**src/rtl/ahb_lite_master.sv**
```systemverilog
`default_nettype none
// ---------------------------------------------------------------------------
// ahb_lite_master : valid/ready command to single AHB-Lite transfers
// Rev 1.0
// ---------------------------------------------------------------------------
module ahb_lite_master #(
  parameter int ADDR_WIDTH = 32,
  parameter int DATA_WIDTH = 32
) (
  input  logic                  hclk,
  input  logic                  hreset,
  input  logic                  cmd_valid,
  output logic                  cmd_ready,
  input  logic                  cmd_write,
  input  logic [ADDR_WIDTH-1:0] cmd_addr,
  input  logic [2:0]            cmd_size,
  input  logic [DATA_WIDTH-1:0] cmd_wdata,
  output logic                  rsp_valid,
  output logic [DATA_WIDTH-1:0] rsp_rdata,
  output logic                  rsp_err,
  output logic [ADDR_WIDTH-1:0] haddr,
  output logic [2:0]            hburst,
  output logic [2:0]            hsize,
  output logic [1:0]            htrans,
  output logic [DATA_WIDTH-1:0] hwdata,
  output logic                  hwrite,
  input  logic [DATA_WIDTH-1:0] hrdata,
  input  logic                  hready,
  input  logic                  hresp
);

  localparam int MAX_SIZE = $clog2(DATA_WIDTH / 8);

  localparam logic [1:0] S_IDLE    = 2'd0;
  localparam logic [1:0] S_ADDR    = 2'd1;
  localparam logic [1:0] S_DATA    = 2'd2;
  localparam logic [1:0] S_ILLEGAL = 2'd3;

  localparam logic [1:0] HTRANS_IDLE   = 2'b00;
  localparam logic [1:0] HTRANS_NONSEQ = 2'b10;

  logic [1:0]            state;
  logic [1:0]            state_next;
  logic [DATA_WIDTH-1:0] wdata_lat;
  logic [ADDR_WIDTH-1:0] align_mask;
  logic                  cmd_illegal;
  logic                  load_addr;
  logic                  load_wdata;
  logic                  finish_xfer;
  logic                  finish_illegal;

  // Only SINGLE bursts are ever issued.
  assign hburst = 3'b000;

  // Low address bits that must be zero for a naturally aligned transfer.
  assign align_mask  = ~({ADDR_WIDTH{1'b1}} << cmd_size);
  assign cmd_illegal = (cmd_size > 3'(MAX_SIZE)) || ((cmd_addr & align_mask) != '0);

  always_ff @(posedge hclk or posedge hreset) begin
    if (hreset) begin
      state <= S_IDLE;
    end else begin
      state <= state_next;
    end
  end

  always_comb begin
    state_next = state;
    case (state)
      S_IDLE:  if (cmd_valid) state_next = cmd_illegal ? S_ILLEGAL : S_ADDR;
      S_ADDR:  if (hready)    state_next = S_DATA;
      S_DATA:  if (hready)    state_next = S_IDLE;
      default:                state_next = S_IDLE;
    endcase
  end

  always_comb begin
    cmd_ready      = 1'b0;
    load_addr      = 1'b0;
    load_wdata     = 1'b0;
    finish_xfer    = 1'b0;
    finish_illegal = 1'b0;
    case (state)
      S_IDLE: begin
        cmd_ready = 1'b1;
        load_addr = cmd_valid & ~cmd_illegal;
      end
      S_ADDR:  load_wdata     = hready;
      S_DATA:  finish_xfer    = hready;
      default: finish_illegal = 1'b1;
    endcase
  end

  always_ff @(posedge hclk or posedge hreset) begin
    if (hreset) begin
      htrans    <= HTRANS_IDLE;
      haddr     <= '0;
      hsize     <= 3'd0;
      hwrite    <= 1'b0;
      hwdata    <= '0;
      wdata_lat <= '0;
      rsp_valid <= 1'b0;
      rsp_rdata <= '0;
      rsp_err   <= 1'b0;
    end else begin
      rsp_valid <= finish_xfer | finish_illegal;
      if (load_addr) begin
        htrans    <= HTRANS_NONSEQ;
        haddr     <= cmd_addr;
        hsize     <= cmd_size;
        hwrite    <= cmd_write;
        wdata_lat <= cmd_wdata;
      end
      // Write data enters the bus as the address phase completes; reads leave hwdata untouched.
      if (load_wdata) begin
        htrans <= HTRANS_IDLE;
        if (hwrite) hwdata <= wdata_lat;
      end
      if (finish_xfer) begin
        rsp_err   <= hresp;
        rsp_rdata <= (!hwrite && !hresp) ? hrdata : '0;
      end
      if (finish_illegal) begin
        rsp_err   <= 1'b1;
        rsp_rdata <= '0;
      end
    end
  end

endmodule
`default_nettype wire

```
**config.mk**
```make
export PLATFORM = ihp-sg13g2
export DESIGN_NAME = ahb_lite_master
export DESIGN_NICKNAME = d
export VERILOG_FILES = /design/src/rtl/ahb_lite_master.sv
export SDC_FILE = /design/constraint.sdc
export NUM_CORES = 1
export LEC_CHECK = 0
export BUFFER_PORTS_ARGS = -buffer_cell sg13g2_buf_2
export CAP_MARGIN = 10
export CORE_MARGIN = 30
export CORE_UTILIZATION = 50
export CTS_CLUSTER_SIZE = 4
export DETAILED_ROUTE_END_ITERATION = 10
export PLACE_DENSITY = 0.89
export RECOVER_POWER = 50
export SLEW_MARGIN = 20
export SYNTH_ARGS = -nofsm -noshare
export SYNTH_HDL_FRONTEND = slang
export SYNTH_SLANG_ARGS = --single-unit
```
**constraint.sdc**
```tcl
create_clock -name hclk -period 5.6 [get_ports hclk]
set_clock_uncertainty 0.1 [all_clocks]
set_input_delay 0.28 -clock hclk [delete_from_list [all_inputs] [get_ports hclk]]
set_output_delay 0.28 -clock hclk [all_outputs]
set_load 0.005 [all_outputs]
```
**ihp-sg13g2_excerpts/config.mk**
```make
# Some lines of ihp-sg13g2/config.mk
# The design's config.mk overrides what is set with ?=.
export DONT_USE_CELLS += \
sg13g2_lgcp_1 \
sg13g2_sighold \
sg13g2_slgcp_1 \
sg13g2_dfrbp_2
export CORE_MARGIN ?= 17.5
export PLACE_DENSITY ?= 0.65
export MIN_ROUTING_LAYER    ?= Metal2
export MAX_ROUTING_LAYER    ?= Metal5
```
**ihp-sg13g2_excerpts/tech.lef**
```lef
# Some lines of ihp-sg13g2/lef/sg13g2_tech.lef
LAYER Metal2
  TYPE ROUTING ;
  DIRECTION VERTICAL ;
  PITCH 0.48 ;
  WIDTH 0.20 ;
END Metal2
LAYER Metal3
  TYPE ROUTING ;
  DIRECTION HORIZONTAL ;
  PITCH 0.42 ;
  WIDTH 0.20 ;
END Metal3
LAYER Metal4
  TYPE ROUTING ;
  DIRECTION VERTICAL ;
  PITCH 0.48 ;
  WIDTH 0.20 ;
END Metal4
LAYER Metal5
  TYPE ROUTING ;
  DIRECTION HORIZONTAL ;
  PITCH 0.42 ;
  WIDTH 0.20 ;
END Metal5
# Some lines of ihp-sg13g2/lef/sg13g2_stdcell.lef
SITE CoreSite
  CLASS CORE ;
  SIZE 0.48 BY 3.78 ;
END CoreSite
```
**ihp-sg13g2_excerpts/setRC.tcl**
```tcl
# Some lines of ihp-sg13g2/setRC.tcl
# Resistance in kohm and capacitance in pF, per um of wire. Final timing uses extracted values instead.
set_layer_rc -layer Metal2 -resistance 2.53519E-03 -capacitance 1.69121E-04
set_layer_rc -layer Metal3 -resistance 1.54329E-03 -capacitance 1.82832E-04
set_layer_rc -layer Metal4 -resistance 6.31424E-04 -capacitance 1.66454E-04
set_layer_rc -layer Metal5 -resistance 6.84051E-04 -capacitance 8.57431E-05
set_wire_rc -signal -resistance 2.07259E-03 -capacitance 1.73072E-04
set_wire_rc -clock -resistance 2.48603E-03 -capacitance 1.44812E-04
```
**ihp-sg13g2_excerpts/cells.lib**
```liberty
/* Parts of the Liberty data used for synthesis and timing (excerpt, values as in the source).
   Cells: for some kinds of gate, the type with the most instances after synthesis of the first run.
   Some cells of the worst setup path after layout of the first run are included. Some of that
   path's arcs have their delay table, in full. Of an arc's conditions, only those that set its
   delay on the path are kept. Everything else is left out. */
/* ihp-sg13g2/lib/sg13g2_stdcell_typ_1p20V_25C.lib */
library (sg13g2_stdcell_typ_1p20V_25C) {
  delay_model : table_lookup;
  capacitive_load_unit (1,pf);
  leakage_power_unit : "1pW";
  time_unit : "1ns";
  voltage_unit : "1V";
  input_threshold_pct_fall : 50;
  input_threshold_pct_rise : 50;
  nom_temperature : 25;
  nom_voltage : 1.2;
  output_threshold_pct_fall : 50;
  output_threshold_pct_rise : 50;
  slew_lower_threshold_pct_fall : 20;
  slew_lower_threshold_pct_rise : 20;
  slew_upper_threshold_pct_fall : 80;
  slew_upper_threshold_pct_rise : 80;
  operating_conditions (sg13g2_stdcell_typ_1p20V_25C) {
    process : 1;
    temperature : 25;
    voltage : 1.2;
  }
  lu_table_template (TIMING_DELAY_7x7ds1) {
    variable_1 : input_net_transition;
    variable_2 : total_output_net_capacitance;
  }
  cell (sg13g2_a21oi_1) {
    area : 9.072;
    pin (Y) {
      direction : "output";
      function : "!((A1*A2)+B1)";
      timing () {
        related_pin : "B1";
        timing_sense : negative_unate;
        timing_type : combinational;
        when : "(A1 * !A2)";
        cell_rise (TIMING_DELAY_7x7ds1) {
          index_1 ("0.0186, 0.0966, 0.174, 0.3294, 0.6408, 1.263, 2.5074");
          index_2 ("0.001, 0.0234, 0.039, 0.0648, 0.108, 0.18, 0.3");
          values ( \
            "0.0442518, 0.177882, 0.26846, 0.41776, 0.667508, 1.08338, 1.7764", \
            "0.0714742, 0.213119, 0.303945, 0.453705, 0.703854, 1.11994, 1.81422", \
            "0.0880628, 0.246723, 0.338496, 0.488213, 0.738568, 1.15557, 1.84807", \
            "0.110441, 0.306734, 0.407092, 0.56081, 0.811394, 1.22783, 1.92065", \
            "0.141166, 0.397947, 0.520893, 0.695059, 0.958079, 1.3774, 2.0701", \
            "0.181362, 0.523613, 0.681658, 0.900786, 1.2082, 1.66193, 2.36418", \
            "0.233712, 0.687653, 0.901985, 1.1898, 1.58521, 2.13159, 2.91669" \
          );
        }
      }
    }
    pin (A1) {
      direction : "input";
      capacitance : 0.00301392;
      rise_capacitance : 0.00298592;
      fall_capacitance : 0.00304192;
    }
    pin (A2) {
      direction : "input";
      capacitance : 0.00304949;
      rise_capacitance : 0.00309582;
      fall_capacitance : 0.00300316;
    }
    pin (B1) {
      direction : "input";
      capacitance : 0.00287829;
      rise_capacitance : 0.0029488;
      fall_capacitance : 0.00280779;
    }
  }
  cell (sg13g2_a22oi_1) {
    area : 10.8486;
    cell_leakage_power : 138.865;
    pin (Y) {
      direction : "output";
      function : "!((A1*A2)+(B1*B2))";
    }
    pin (A1) {
      direction : "input";
      capacitance : 0.00310361;
      rise_capacitance : 0.00308057;
      fall_capacitance : 0.00312665;
    }
    pin (A2) {
      direction : "input";
      capacitance : 0.00309569;
      rise_capacitance : 0.00314706;
      fall_capacitance : 0.00304433;
    }
    pin (B1) {
      direction : "input";
      capacitance : 0.00303787;
      rise_capacitance : 0.00317505;
      fall_capacitance : 0.0029007;
    }
    pin (B2) {
      direction : "input";
      capacitance : 0.00301539;
      rise_capacitance : 0.00307879;
      fall_capacitance : 0.002952;
    }
  }
  cell (sg13g2_buf_1) {
    area : 7.2576;
    pin (X) {
      direction : "output";
      function : "A";
      timing () {
        related_pin : "A";
        timing_sense : positive_unate;
        timing_type : combinational;
        cell_rise (TIMING_DELAY_7x7ds1) {
          index_1 ("0.0186, 0.0966, 0.174, 0.3294, 0.6408, 1.263, 2.5074");
          index_2 ("0.001, 0.0234, 0.039, 0.0648, 0.108, 0.18, 0.3");
          values ( \
            "0.0497009, 0.115315, 0.158891, 0.230819, 0.350969, 0.551218, 0.884669", \
            "0.0829743, 0.149228, 0.192875, 0.26469, 0.385024, 0.585176, 0.91895", \
            "0.103788, 0.170779, 0.214343, 0.286279, 0.406452, 0.606907, 0.940268", \
            "0.132908, 0.202704, 0.246186, 0.317797, 0.437829, 0.63809, 0.971759", \
            "0.172056, 0.249008, 0.292117, 0.363637, 0.483223, 0.683356, 1.01661", \
            "0.224761, 0.315172, 0.358203, 0.429152, 0.5489, 0.747993, 1.08054", \
            "0.295565, 0.406667, 0.45348, 0.525325, 0.64542, 0.845755, 1.1786" \
          );
        }
      }
    }
    pin (A) {
      direction : "input";
      capacitance : 0.00226339;
      rise_capacitance : 0.00229273;
      fall_capacitance : 0.00223405;
    }
  }
  cell (sg13g2_dfrbpq_1) {
    area : 48.9888;
    cell_leakage_power : 510.516;
    pin (Q) {
      direction : "output";
      function : "IQ";
    }
    pin (CLK) {
      direction : "input";
      capacitance : 0.00276968;
      rise_capacitance : 0.00296935;
      fall_capacitance : 0.00253673;
    }
    pin (D) {
      direction : "input";
      capacitance : 0.00141962;
      rise_capacitance : 0.00140953;
      fall_capacitance : 0.00142972;
    }
    pin (RESET_B) {
      direction : "input";
      capacitance : 0.00508666;
      rise_capacitance : 0.00509659;
      fall_capacitance : 0.00507838;
    }
    ff (IQ,IQN) {
      clear : "RESET_B'";
      clocked_on : "CLK";
      next_state : "D";
    }
  }
  cell (sg13g2_inv_1) {
    area : 5.4432;
    cell_leakage_power : 63.0032;
    pin (Y) {
      direction : "output";
      function : "!(A)";
    }
    pin (A) {
      direction : "input";
      capacitance : 0.00286745;
      rise_capacitance : 0.0029192;
      fall_capacitance : 0.00281571;
    }
  }
  cell (sg13g2_mux2_1) {
    area : 18.144;
    cell_leakage_power : 246.339;
    pin (X) {
      direction : "output";
      function : "(!S*A0)+(S*A1)";
    }
    pin (A0) {
      direction : "input";
      capacitance : 0.00278055;
      rise_capacitance : 0.00282301;
      fall_capacitance : 0.00273808;
    }
    pin (A1) {
      direction : "input";
      capacitance : 0.00288461;
      rise_capacitance : 0.0029269;
      fall_capacitance : 0.00284232;
    }
    pin (S) {
      direction : "input";
      capacitance : 0.00505031;
      rise_capacitance : 0.00509659;
      fall_capacitance : 0.00500403;
    }
  }
  cell (sg13g2_or3_1) {
    area : 12.7008;
    pin (X) {
      direction : "output";
      function : "(A+B+C)";
      timing () {
        related_pin : "B";
        timing_sense : positive_unate;
        timing_type : combinational;
        cell_fall (TIMING_DELAY_7x7ds1) {
          index_1 ("0.0186, 0.0966, 0.174, 0.3294, 0.6408, 1.263, 2.5074");
          index_2 ("0.001, 0.0234, 0.039, 0.0648, 0.108, 0.18, 0.3");
          values ( \
            "0.128107, 0.203094, 0.240933, 0.300179, 0.396809, 0.556906, 0.823261", \
            "0.156272, 0.231527, 0.269774, 0.328907, 0.425563, 0.585704, 0.852069", \
            "0.177169, 0.254006, 0.292505, 0.351961, 0.448708, 0.608977, 0.87564", \
            "0.209146, 0.28931, 0.328312, 0.388304, 0.485781, 0.645965, 0.91237", \
            "0.253286, 0.340232, 0.380473, 0.440705, 0.538595, 0.699444, 0.966367", \
            "0.31122, 0.411361, 0.453286, 0.516435, 0.613602, 0.774322, 1.04102", \
            "0.38955, 0.50993, 0.557556, 0.623937, 0.725409, 0.886033, 1.15326" \
          );
        }
      }
    }
    pin (A) {
      direction : "input";
      capacitance : 0.00259423;
      rise_capacitance : 0.00260481;
      fall_capacitance : 0.00258366;
    }
    pin (B) {
      direction : "input";
      capacitance : 0.00252763;
      rise_capacitance : 0.00256438;
      fall_capacitance : 0.00249088;
    }
    pin (C) {
      direction : "input";
      capacitance : 0.00240308;
      rise_capacitance : 0.00249939;
      fall_capacitance : 0.00230678;
    }
  }
}
```
### Word level (Yosys, flattened, before mapping)

Cells that the tools add are included.

* memories: 0
* RAM bits: 0
* word-level logic and storage cells: 50
* flip-flop bits (word level): 138
* memory bits (read-only): 0
* output and inout port bits: 108
* latch bits: 0

* divide/modulo/power cells: 0
* $mul: 0
* reduce and logical (&&, ||, !) cells: 10
* add/sub/neg operators: 0
* magnitude comparators: 1
* shift operators: 1
* bitwise logic cells: 5
* equality and inequality tests: 6
* muxes and demuxes: 17

Operators with widths (number)
* 32-bit two-way mux: 3
* 32-bit AND: 1
* 32-bit NOT: 1
* 32-bit nonzero test: 1
* 32-bit by 3-bit << shifter with 32-bit output, first input constant: 1
* 2-bit two-way mux: 6
* 1-bit two-way mux: 7
* 2-bit inequality test, second input constant: 3
* 2-bit case mux with 3 select lines: 1
* 3-bit by 2-bit > comparator with 1-bit output, second input constant: 1
* 3-bit AND reduction: 1
* 3-bit OR reduction: 1
* 2-bit by 1-bit equality test with 1-bit output, second input constant: 1
* 2-bit equality test, second input constant: 1
* 1-bit zero test: 2
* 2-bit zero test: 1
* 2-bit by 1-bit inequality test with 1-bit output, second input constant: 1
* 2-bit AND reduction: 1
* 2-bit nonzero test: 1
* 1-bit AND: 1
* 1-bit logical AND: 1
* 1-bit logical OR: 1
* 1-bit NOT: 1
* 1-bit OR: 1

### Depth between registers and ports, before layout

Gate-level depths: netlist of the first run.

* depth after elaboration: 10
* depth in mapped cells: 7
* mapped depth without buffers: 4

### Least setup slack after synthesis of the first run

Ideal clock, no wire load.

* kind: input to register
* start: in cmd_size[0]
* end: reg haddr[0]
* library setup time: 0.122 ns
* arrival time: 1.006 ns
* path slack: 4.372 ns
* cell stages on the path: 7
* path buffers: 3
* cell sequence: or3_1 a21oi_2 and2_1 buf_8 buf_16 buf_16 mux2_1

* cells in the longest elaborated chain, start to end: 8
* elaborated cells between the ends (all ways): 9

RTL lines
* start, declared: RTL line 16 `input logic [2:0] cmd_size,`
* 32-bit by 3-bit << shifter with 32-bit output: RTL line 56 `assign align_mask = ~({ADDR_WIDTH{1'b1}} << cmd_size);`
* 32-bit NOT: RTL line 56
* 32-bit AND: RTL line 57 `assign cmd_illegal = (cmd_size > 3'(MAX_SIZE)) || ((cmd_addr & align_mask) != '0);`
* 32-bit nonzero test: RTL line 57
* 1-bit logical OR (*): RTL line 57
* 1-bit NOT (*): RTL line 86 `load_addr = cmd_valid & ~cmd_illegal;`
* 1-bit AND (*): RTL line 86
* 1-bit two-way mux (*): RTL line 83 `case (state)`
* end signal, assigned: RTL line 109 `haddr <= cmd_addr;`
* end, declared: RTL line 21 `output logic [ADDR_WIDTH-1:0] haddr,`

Every way passes the cells marked *; elsewhere a longest branch is shown, timed or not.
A chain may end at the register's enable or synchronous reset.

### Worst setup path in the final report of the first run

* start: reg state[1]
* end: reg haddr[21]

* cells in the longest elaborated chain, start to end: 2

RTL lines
* start, declared: RTL line 42 `logic [1:0] state;`
* start signal, assigned: RTL line 63 `state <= state_next;`
* 2-bit zero test: RTL line 83
* 1-bit two-way mux: RTL line 83

Every way passes these cells.

### Use of the excerpt's cells after synthesis of the first run

Instances and area
* dfrbpq_1: number 137, total area 6711.5 um^2
* mux2_1: number 92, total area 1669.2 um^2
* inv_1: number 37, total area 201.4 um^2
* a22oi_1: number 32, total area 347.2 um^2
* buf_1: number 11, total area 79.8 um^2
* a21oi_1: number 3, total area 27.2 um^2
* or3_1: number 2, total area 25.4 um^2
* types not in the excerpt (14): number 39, total area 684.0 um^2
* total: number 353, total area 9745.7 um^2

### Cell delays on the worst setup path of the routed design of the first run

With extracted wires. A load is pins plus wire; the timer also models wire resistance, so a delay can differ from the table's value at that load.

* kind: register to register
* clock arrival at the launching flip-flop: 0.3526 ns

Arc by arc
* dfrbpq_1: timing arc CLK -> Q, edges rise -> fall, input wire delay 0.0000 ns, input slew 0.0229 ns, output load 0.0376 pF, cell delay 0.2425 ns
* or3_1: timing arc B -> X, edges fall -> fall, input wire delay 0.0005 ns, input slew 0.1203 ns, output load 0.0052 pF, cell delay 0.1770 ns
* a21oi_1: timing arc B1 -> Y, edges fall -> rise, input wire delay 0.0001 ns, input slew 0.0405 ns, output load 0.0134 pF, cell delay 0.1271 ns
* and2_1: timing arc B -> X, edges rise -> rise, input wire delay 0.0002 ns, input slew 0.1345 ns, output load 0.0366 pF, cell delay 0.2188 ns
* buf_1: timing arc A -> X, edges rise -> rise, input wire delay 0.0009 ns, input slew 0.1557 ns, output load 0.0475 pF, cell delay 0.2327 ns
* buf_1: timing arc A -> X, edges rise -> rise, input wire delay 0.0005 ns, input slew 0.1983 ns, output load 0.0519 pF, cell delay 0.2548 ns
* buf_1: timing arc A -> X, edges rise -> rise, input wire delay 0.0005 ns, input slew 0.2161 ns, output load 0.0575 pF, cell delay 0.2738 ns
* mux2_1: timing arc S -> X, edges rise -> fall, input wire delay 0.0015 ns, input slew 0.2388 ns, output load 0.0128 pF, cell delay 0.2407 ns

* arrival time: 2.1245 ns
* required time: 5.7322 ns
* path slack: 3.6077 ns

==> impl_metrics.env, run 1 <==
export IMPL_clock_fmax_mhz=502
export IMPL_tns_ns=0
export IMPL_synthFlopType="dfrbpq_1"
export IMPL_holdCritPathClass="input pin to flip-flop"
export IMPL_hold_ws_ns=0.0171
export IMPL_power_switching_mw=0.806
export IMPL_cts_tree="done"
export IMPL_coreArea_mm2=0.0189
export IMPL_cts_buffers=49
export IMPL_worstSetupPathType="flip-flop to flip-flop"
export IMPL_cp_arrival_ns=2.12
export IMPL_dp_cells=584
export IMPL_cp_top_family="buffers and inverters"
export IMPL_drtAntennaViolNets=0
export IMPL_antenna_found_initial=0
export IMPL_yosys_warnings=1
export IMPL_wl_um=25700
export IMPL_clkPwrFrac=0.303
export IMPL_hold_violations=0
export IMPL_start_util=0.515
export IMPL_outcome="finished, violations left"
export IMPL_drv_fanout=1
export IMPL_syn_inst=353
export IMPL_cts_setup_buffers=0
export IMPL_synthMostInstantiatedCell="dfrbpq_1"
export IMPL_critPathRequiredTime_ns=5.73
export IMPL_slew_headroom=0.853
export IMPL_path_cells="or3_1, a21oi_1, and2_1, buf_1, buf_1, buf_1, mux2_1"
export IMPL_io_pin_count=213
export IMPL_dieArea_mm2=0.0398
export IMPL_cap_violations=0
export IMPL_antenna_cells=0
export IMPL_nWellTaps=0
export IMPL_comb_power_share=0.164
export IMPL_setup_viol=0
export IMPL_dieWidth_um=200
export IMPL_gp_congestion=0.581
export IMPL_cts_htree_levels=5
export IMPL_worstMarginPinSlew_ns=0.369
export IMPL_cp_max_fo=8
export IMPL_synth_cell_types=21
export IMPL_wl_metal3_um=10500
export IMPL_fin_crit_ns=1.99
export IMPL_clock_latency_ns=0.37
export IMPL_grt_pass1_vias=4334
export IMPL_rsz0062_at_grt="no"
export IMPL_critPathLaunchType="flip-flop"
export IMPL_vdd_ir_drop_max_v=0.00185
export IMPL_syn_to_final_growth_pct=42.7
export IMPL_sw_frac_of_total=0.204
export IMPL_overflow=0
export IMPL_synthTopCellsByArea="dfrbpq_1, mux2_1, a22oi_1"
export IMPL_drc=0
export IMPL_yosysSeqAreaShare=0.689
export IMPL_synth_top_cells_by_count="dfrbpq_1, mux2_1, inv_1"
export IMPL_drt_first_pass_iters=4
export IMPL_wl_per_cell_um=36.5
export IMPL_vias=4039
export IMPL_slew_violations=0
export IMPL_cts_root_buf="buf_8"
export IMPL_cp_end_kind="flip-flop"
export IMPL_highest_layer="Metal4"
export IMPL_metal2Wirelength_um=14600
export IMPL_via_per_inst=5.74
export IMPL_cp_common_cell="buf_1"
export IMPL_yosys_area_top_type="dfrbpq_1"
export IMPL_detailed_place_hpwl_um=18500
export IMPL_ys_ff_latch=137
export IMPL_violations="max-fanout violations"
export IMPL_cts_sink_count=137
export IMPL_io_buffers=208
export IMPL_post_route_period_util=0.356
export IMPL_fillers=728
export IMPL_cp_slowest_stage_delay_ns=0.27
export IMPL_nets=802
export IMPL_std_cell_rows=36
export IMPL_instances_no_fill=704
export IMPL_grt_total_usage=0.0821
export IMPL_dr_first_iter_drc_count=305
export IMPL_grt_max_degree=17
export IMPL_synth_top_area_frac=0.689
export IMPL_die_h_um=200
export IMPL_p_int_mw=3.15
export IMPL_syn_area_mm2=0.00975
export IMPL_leakagePower_nw=454
export IMPL_seq_power_share=0.532
export IMPL_crit_buf_inv=3
export IMPL_crit_path_top_delay_cell="buf_1"
export IMPL_cellPowerDensity_mw_per_mm2=284
export IMPL_drive_above_1_share=0.230
export IMPL_cts_buffer_depth=3
export IMPL_wl_metal4_um=585
export IMPL_path_clk_slew_ns=0.02
export IMPL_syn_mean_instance_area_um2=27.6
export IMPL_grt_pass1_wl_um=35600
[metrics by stage]
| step | setup WS, ns | instance area (um2) | power, mW | utilization |
|---|---|---|---|---|
| after floorplan | 2.67 | 9770 | 2.39 | - |
| after global placement | 3.64 | 11500 | 2.75 | 0.609 |
| after detailed placement | 3.60 | 11500 | 2.79 | 0.609 |
| after CTS | 3.70 | 13800 | 4.02 | 0.730 |
| after global routing | 3.51 | 13900 | 4.10 | 0.734 |
| final | 3.61 | 13900 | 3.95 | 0.734 |
[worst paths after layout]
path,to,startpoint,slack (ns),cells after the start
worst max-delay path,haddr[21],state[1],3.61,7
worst max register to register,haddr[21],state[1],3.61,7
max in group asynchronous,rsp_rdata[11],hreset,4.00,7
worst min-delay path,rsp_rdata[4],hrdata[4],0.02,3
min in group asynchronous,hwdata[9],hreset,0.15,2
worst min register to register,hsize[2],hsize[2],0.18,1
[worst min-delay path, stage by stage]
cell,delay [ns]
buf_2,0.06
a22oi_1,0.07
inv_1,0.04
[layout make-up]
type | instances | area [um2] | share of cell area
Timing Repair Buffer | 313 | 3020 | 0.218
Inverter | 37 | 201 | 0.0145
Tie cell | 4 | 29.0 | 0.00209
Multi-Input combinational cell | 155 | 2390 | 0.172
Clock buffer | 49 | 1500 | 0.108
Clock inverter | 9 | 49.0 | 0.00352
Sequential cell | 137 | 6710 | 0.483
[per-layer routing]
layer   track usage  vias to the layer above
Metal3        0.120                       75
Metal5            0                        -
Metal1            -                     2028
Metal2        0.217                     1936
Metal4      0.00190                        0
[registers in the layout, indices dropped and copies added (netlist names)]
signal / count
haddr: 32
hwdata: 32
rsp_rdata: 32
wdata_lat: 32
hsize: 3
state: 2
htrans: 1
hwrite: 1
rsp_err: 1
rsp_valid: 1
[logic make-up (layout without fill, tap and decap cells)]
family / Yosys count / count (layout) / synth area share
buffers and inverters: 60 / 408 / 0.0653
muxes: 99 / 99 / 0.186
other: 1 / 4 / 0.000745
DFF: 137 / 137 / 0.689
AOI/OAI and AO/OA: 39 / 39 / 0.0431
and+or+nand+nor: 17 / 17 / 0.0166
[power by group through the flow]
stage	logic (mW)	registers, mW	clock network [mW]
2_1_floorplan	0.314	2.08	0
3_3_place_gp	0.659	2.09	0
3_5_place_dp	0.679	2.11	0
4_1_cts	0.708	2.10	1.21
5_1_grt	0.712	2.14	1.25
6_report	0.650	2.10	1.20
[cell usage in the layout (no fill, tap or decap)]
cell type	n
dlygate4sd3_1	62
or3_1	2
a22oi_1	32
a21o_1	1
mux2_2	7
nand2_1	5
or2_1	1
mux2_1	92
buf_8	33
nor4_2	1
inv_1	46
buf_1	146
and2_1	3
o21ai_1	2
nor3_1	3
buf_2	105
tielo	4
nor2_1	2
a21oi_1	4
buf_16	16
dfrbpq_1	137
[timing repair]
item	CTS	global route
resized for setup	0	0
hold buffers	45	17
endpoints found under the hold margin	45	17
No activity file was read; power rests on OpenSTA's default activity.
==> inputs of run 2 (changes only) <==
CORE_UTILIZATION = 45   (was 50)
PLACE_DENSITY = 0.85   (was 0.89)
clock period = 1.7 ns   (was 5.6 ns; I/O delays follow)
==> run 2 against run 1 <==
The flow still finishes with violations (max-fanout violations). Sequential power rose to 3.3 times the previous value. Clock power grew to 3.3 times the previous value. Sequential share of layout area shrank 2.9 points. Via count rose by 7.0%. Worst setup slack got worse by 3.4 ns. First-iteration DRC count decreased by 17%. Register-to-register slack got worse by 3.4 ns. Final area is 6.5% higher. Wire length up 6.6%. Global-route usage grew 0.12 points. Cell count grew 7.4%. Maximum frequency up 31%. Highest routed layer unchanged.
==> impl_metrics.env, run 2 (synthesized netlist as in run 1, its figures left out) <==
export IMPL_detailed_place_hpwl_um=19200
export IMPL_grt_pass1_vias=4606
export IMPL_cp_end_kind="flip-flop"
export IMPL_drt_first_pass_iters=4
export IMPL_tns_ns=0
export IMPL_final_seq_area_mm2=0.00671
export IMPL_critPathLaunchType="flip-flop"
export IMPL_grt_total_usage=0.0833
export IMPL_mostFrequentLayoutCell="buf_2"
export IMPL_wl_per_cell_um=36.3
export IMPL_cap_violations=0
export IMPL_syn_to_final_growth_pct=51.9
export IMPL_wl_metal3_um=10800
export IMPL_cts_buffers=49
export IMPL_cellPowerDensity_mw_per_mm2=896
export IMPL_antenna_cells=0
export IMPL_fillers=857
export IMPL_critPathRequiredTime_ns=1.84
export IMPL_start_util=0.462
export IMPL_cts_resized=0
export IMPL_setup_viol=0
export IMPL_dieArea_mm2=0.0429
export IMPL_die_h_um=207
export IMPL_metal2Wirelength_um=15500
export IMPL_slew_violations=0
export IMPL_path_clk_slew_ns=0.02
export IMPL_cts_hold_buffers_added=107
export IMPL_clock_latency_ns=0.36
export IMPL_outcome="finished, violations left"
export IMPL_io_pin_count=213
export IMPL_wl_metal4_um=1130
export IMPL_drc=0
export IMPL_antenna_found_initial=0
export IMPL_cts_sink_count=137
export IMPL_worstSetupPathType="flip-flop to flip-flop"
export IMPL_clock_fmax_mhz=660
export IMPL_dp_cells=591
export IMPL_coreArea_mm2=0.0211
export IMPL_drive_above_1_share=0.292
export IMPL_cts_buffer_depth=3
export IMPL_io_buffers=208
export IMPL_cts_setup_buffers=0
export IMPL_nWellTaps=0
export IMPL_fin_area_mm2=0.0148
export IMPL_fin_crit_ns=1.52
export IMPL_holdCritPathClass="input pin to async pin"
export IMPL_slew_headroom=0.855
export IMPL_wl_um=27400
export IMPL_dieWidth_um=207
export IMPL_cp_arrival_ns=1.65
export IMPL_mostFrequentLayoutCells="buf_2, dfrbpq_1, dlygate4sd3_1"
export IMPL_post_route_period_util=0.892
export IMPL_overflow=0
export IMPL_via_per_inst=5.71
export IMPL_drv_fanout=1
export IMPL_grt_pass1_wl_um=38700
export IMPL_hold_violations=0
export IMPL_cts_htree_levels=5
export IMPL_nets=854
export IMPL_cp_max_fo=8
export IMPL_gp_congestion=0.601
export IMPL_rsz0062_at_grt="no"
export IMPL_dr_first_iter_drc_count=254
export IMPL_placed_area_mm2=0.0116
export IMPL_multiInputGateArea_mm2=0.00239
export IMPL_leakagePower_nw=553
export IMPL_r2r_slack_ns=0.18
export IMPL_instances_no_fill=756
export IMPL_cts_tree="done"
export IMPL_worstMarginPinSlew_ns=0.365
export IMPL_drtAntennaViolNets=0
export IMPL_vias=4320
export IMPL_finalCoreUtilization=0.702
export IMPL_cts_root_buf="buf_8"
export IMPL_vdd_ir_drop_max_v=0.00612
export IMPL_std_cell_rows=38
export IMPL_violations="max-fanout violations"
export IMPL_grt_max_degree=17
[run 2: changes by cell type in the layout (fill, tap and decap cells not counted)]
cell           before  now
dlygate4sd3_1      62  107
buf_4               0    2
buf_1             146   94
buf_2             105  162
[run 2: stage by stage]
| step | power, mW | hold WS [ns] | setup slack (ns) |
|---|---|---|---|
| after floorplan | 7.86 | 0.0958 | 0.111 |
| after global placement | 9.06 | 0.161 | 0.289 |
| after detailed placement | 9.21 | 0.166 | 0.246 |
| after CTS | 13.4 | 0.0191 | 0.244 |
| after global routing | 13.8 | 0.104 | 0.0951 |
| final | 13.3 | 0.102 | 0.184 |
[run 2: layout make-up]
type,count,area share
clock inverter,9,0.00331
tie,4,0.00196
clock buffer,49,0.102
inverter,37,0.0136
multi-input combinational,155,0.161
timing repair buffer,365,0.265
sequential,137,0.453
[run 2: routing by layer]
layer / vias up / share of wire / global-route usage
Metal3: 137 / 0.39 / 0.117
Metal5: - / 0 / 0
Metal2: 2053 / 0.57 / 0.225
Metal4: 0 / 0.041 / 0.00412
Metal1: 2130 / - / -
[run 2: worst max-delay path: stages (launching register included)]
cell      delay (ns)
dfrbpq_1        0.23
or3_1           0.18
a21oi_1         0.12
and2_1          0.17
buf_4           0.15
buf_1           0.22
mux2_1          0.22
[run 2: final timing paths]
kind | depth (start not counted) | startpoint | end
min reg2reg | 1 | hsize[2] | hsize[2]
max in group asynchronous | 4 | hreset | rsp_rdata[22]
min | 3 | hreset | wdata_lat[16]
max | 6 | state[0] | wdata_lat[18]
min in group hclk | 1 | hsize[2] | hsize[2]
max reg2reg | 6 | state[0] | wdata_lat[18]
[run 2: report_power, final]
part           total [mW]  switching (mW)  internal, mW
sequential           6.94           0.549          6.39
combinational        2.38            1.00          1.38
clock                3.96            1.16          2.80
==> inputs of run 3 (changes only) <==
BUFFER_PORTS_ARGS = unset   (was -buffer_cell sg13g2_buf_2)
CORE_UTILIZATION = 50   (was 45)
DONT_BUFFER_PORTS = 1   (was unset)
PLACE_DENSITY = 0.79   (was 0.85)
==> run 3 against run 2 <==
The flow still finishes with violations (max-fanout violations). Wire length shrank 6.1%. Clock power rose by 2%. Sequential share of layout area increased by 4.4 points. Final area shrank 8.9%.
==> impl_metrics.env, run 3 (synthesized netlist as in run 1, its figures left out) <==
export IMPL_nWellTaps=0
export IMPL_p_total_mw=13.0
export IMPL_tns_ns=0
export IMPL_wl_um=25700
export IMPL_r2r_slack_ns=0.03
export IMPL_p_int_mw=10.3
export IMPL_sw_frac_of_total=0.203
export IMPL_cts_sink_count=137
export IMPL_detailed_place_hpwl_um=16600
export IMPL_cellPowerDensity_mw_per_mm2=960
export IMPL_drive_above_1_share=0.130
export IMPL_worstMarginPinSlew_ns=0.297
export IMPL_grt_pass1_vias=3820
export IMPL_grt_pass1_wl_um=34200
export IMPL_holdCritPathClass="input pin to flip-flop"
export IMPL_hp_start="hresp"
export IMPL_start_util=0.515
export IMPL_fillers=656
export IMPL_drt_first_pass_iters=4
export IMPL_post_route_period_util=0.981
export IMPL_r2r_end="htrans[1]"
export IMPL_fin_area_mm2=0.0135
export IMPL_cts_buffers=49
export IMPL_placed_area_mm2=0.00981
export IMPL_wl_per_cell_um=45.1
export IMPL_violations="max-fanout violations"
export IMPL_dp_cells=380
export IMPL_clock_latency_ns=0.36
export IMPL_mostFrequentLayoutCells="dfrbpq_1, dlygate4sd3_1, mux2_1"
export IMPL_outcome="finished, violations left"
export IMPL_grt_total_usage=0.0811
export IMPL_fin_crit_ns=1.67
export IMPL_clock_fmax_mhz=599
export IMPL_coreArea_mm2=0.0189
export IMPL_antenna_found_initial=1
export IMPL_drtAntennaViolNets=0
export IMPL_path_clk_slew_ns=0.03
export IMPL_final_seq_area_mm2=0.00671
export IMPL_critPathRequiredTime_ns=1.84
export IMPL_power_switching_mw=2.63
export IMPL_multiInputGateArea_mm2=0.00239
export IMPL_clkPwrFrac=0.311
export IMPL_hold_depth=5
export IMPL_grt_max_degree=17
export IMPL_fin_ws_ns=0.0317
export IMPL_std_cell_rows=36
export IMPL_drv_fanout=1
export IMPL_mostFrequentLayoutCell="dfrbpq_1"
export IMPL_instances_no_fill=571
export IMPL_slew_violations=0
export IMPL_place_ws_ns=0.200
export IMPL_overflow=0
export IMPL_dieArea_mm2=0.0398
export IMPL_cap_violations=0
export IMPL_rr_worst_depth=6
export IMPL_setup_viol=0
export IMPL_cp_arrival_ns=1.81
export IMPL_nets=668
export IMPL_drc=0
export IMPL_critPathLaunchType="flip-flop"
export IMPL_cp_startpoint="state[0]"
export IMPL_vias=3683
export IMPL_cts_htree_levels=5
export IMPL_syn_to_final_growth_pct=38.5
export IMPL_cts_buffer_depth=3
export IMPL_gp_congestion=0.560
export IMPL_cts_tree="done"
export IMPL_hold_end="rsp_rdata[22]"
export IMPL_vdd_ir_drop_max_v=0.0152
export IMPL_comb_power_share=0.131
export IMPL_seq_power_share=0.558
export IMPL_r2r_start="state[0]"
export IMPL_dieWidth_um=200
export IMPL_io_pin_count=213
export IMPL_io_buffers=0
export IMPL_hold_violations=0
export IMPL_dr_first_iter_drc_count=232
export IMPL_cts_root_buf="buf_8"
export IMPL_slew_headroom=0.881
export IMPL_cp_max_fo=7
export IMPL_cp_end_kind="flip-flop"
export IMPL_die_h_um=200
export IMPL_via_per_inst=6.45
export IMPL_leakagePower_nw=501
export IMPL_worstSetupPathType="flip-flop to flip-flop"
## run 3: cell types whose count changed in the layout (fill, tap and decap cells not counted)
cell / previous run / this run
antennanp: 0 / 1
a21oi_1: 4 / 3
buf_2: 162 / 8
dlygate4sd3_1: 107 / 130
buf_8: 33 / 39
a21oi_2: 0 / 1
buf_1: 94 / 33
## run 3: what timing repair did
item / in CTS / in global routing
gates resized for setup: 0 / 0
hold buffers: 101 / 29
hold endpoints to repair: 110 / 33
endpoints found under the setup margin: 0 / 10
setup buffers: 0 / 2
## run 3: how the worst max path moves through the flow
stage                    end  slack [ns]  cells past startpoint
2_1_floorplan       haddr[0]        0.11                      1
3_3_place_gp   wdata_lat[10]        0.25                      6
3_5_place_dp        haddr[2]        0.20                      6
4_1_cts            htrans[1]        0.09                      6
5_1_grt         rsp_rdata[2]       -0.02                      7
6_report           htrans[1]        0.03                      6
## run 3: cell type report
type	count	area share
Antenna cell	1	0.000403
Clock buffer	49	0.111
Clock inverter	9	0.00363
Inverter	37	0.0149
Multi-Input combinational cell	155	0.177
Sequential cell	137	0.497
Tie cell	4	0.00215
Timing Repair Buffer	179	0.193
## run 3: worst max-delay path: stages, from the launching register on
cell	delay (ns)
dfrbpq_1	0.23
or3_1	0.18
a21oi_2	0.10
nand2_1	0.08
dlygate4sd3_1	0.41
a21oi_1	0.08
dlygate4sd3_1	0.37
## run 3: metrics by stage
stage,hold slack [ns],utilization
floorplan,0.0958,-
global placement,0.0972,0.518
detailed placement,0.102,0.518
CTS,-0.250,0.687
global route,0.0852,0.713
finish,0.0698,0.713
## run 3: per-layer routing
layer,routed length [um],GRT usage
Metal2,14400,0.217
Metal3,10100,0.115
Metal4,1190,0.00457
Metal5,0,0
## run 3: power groups by stage
stage / combinational, mW / sequential (mW) / clock [mW]
6_report: 1.70 / 7.23 / 4.03
5_1_grt: 1.83 / 7.39 / 4.20
4_1_cts: 1.55 / 7.25 / 4.01
3_5_place_dp: 1.17 / 7.28 / 0
3_3_place_gp: 1.12 / 7.24 / 0
2_1_floorplan: 1.04 / 6.83 / 0
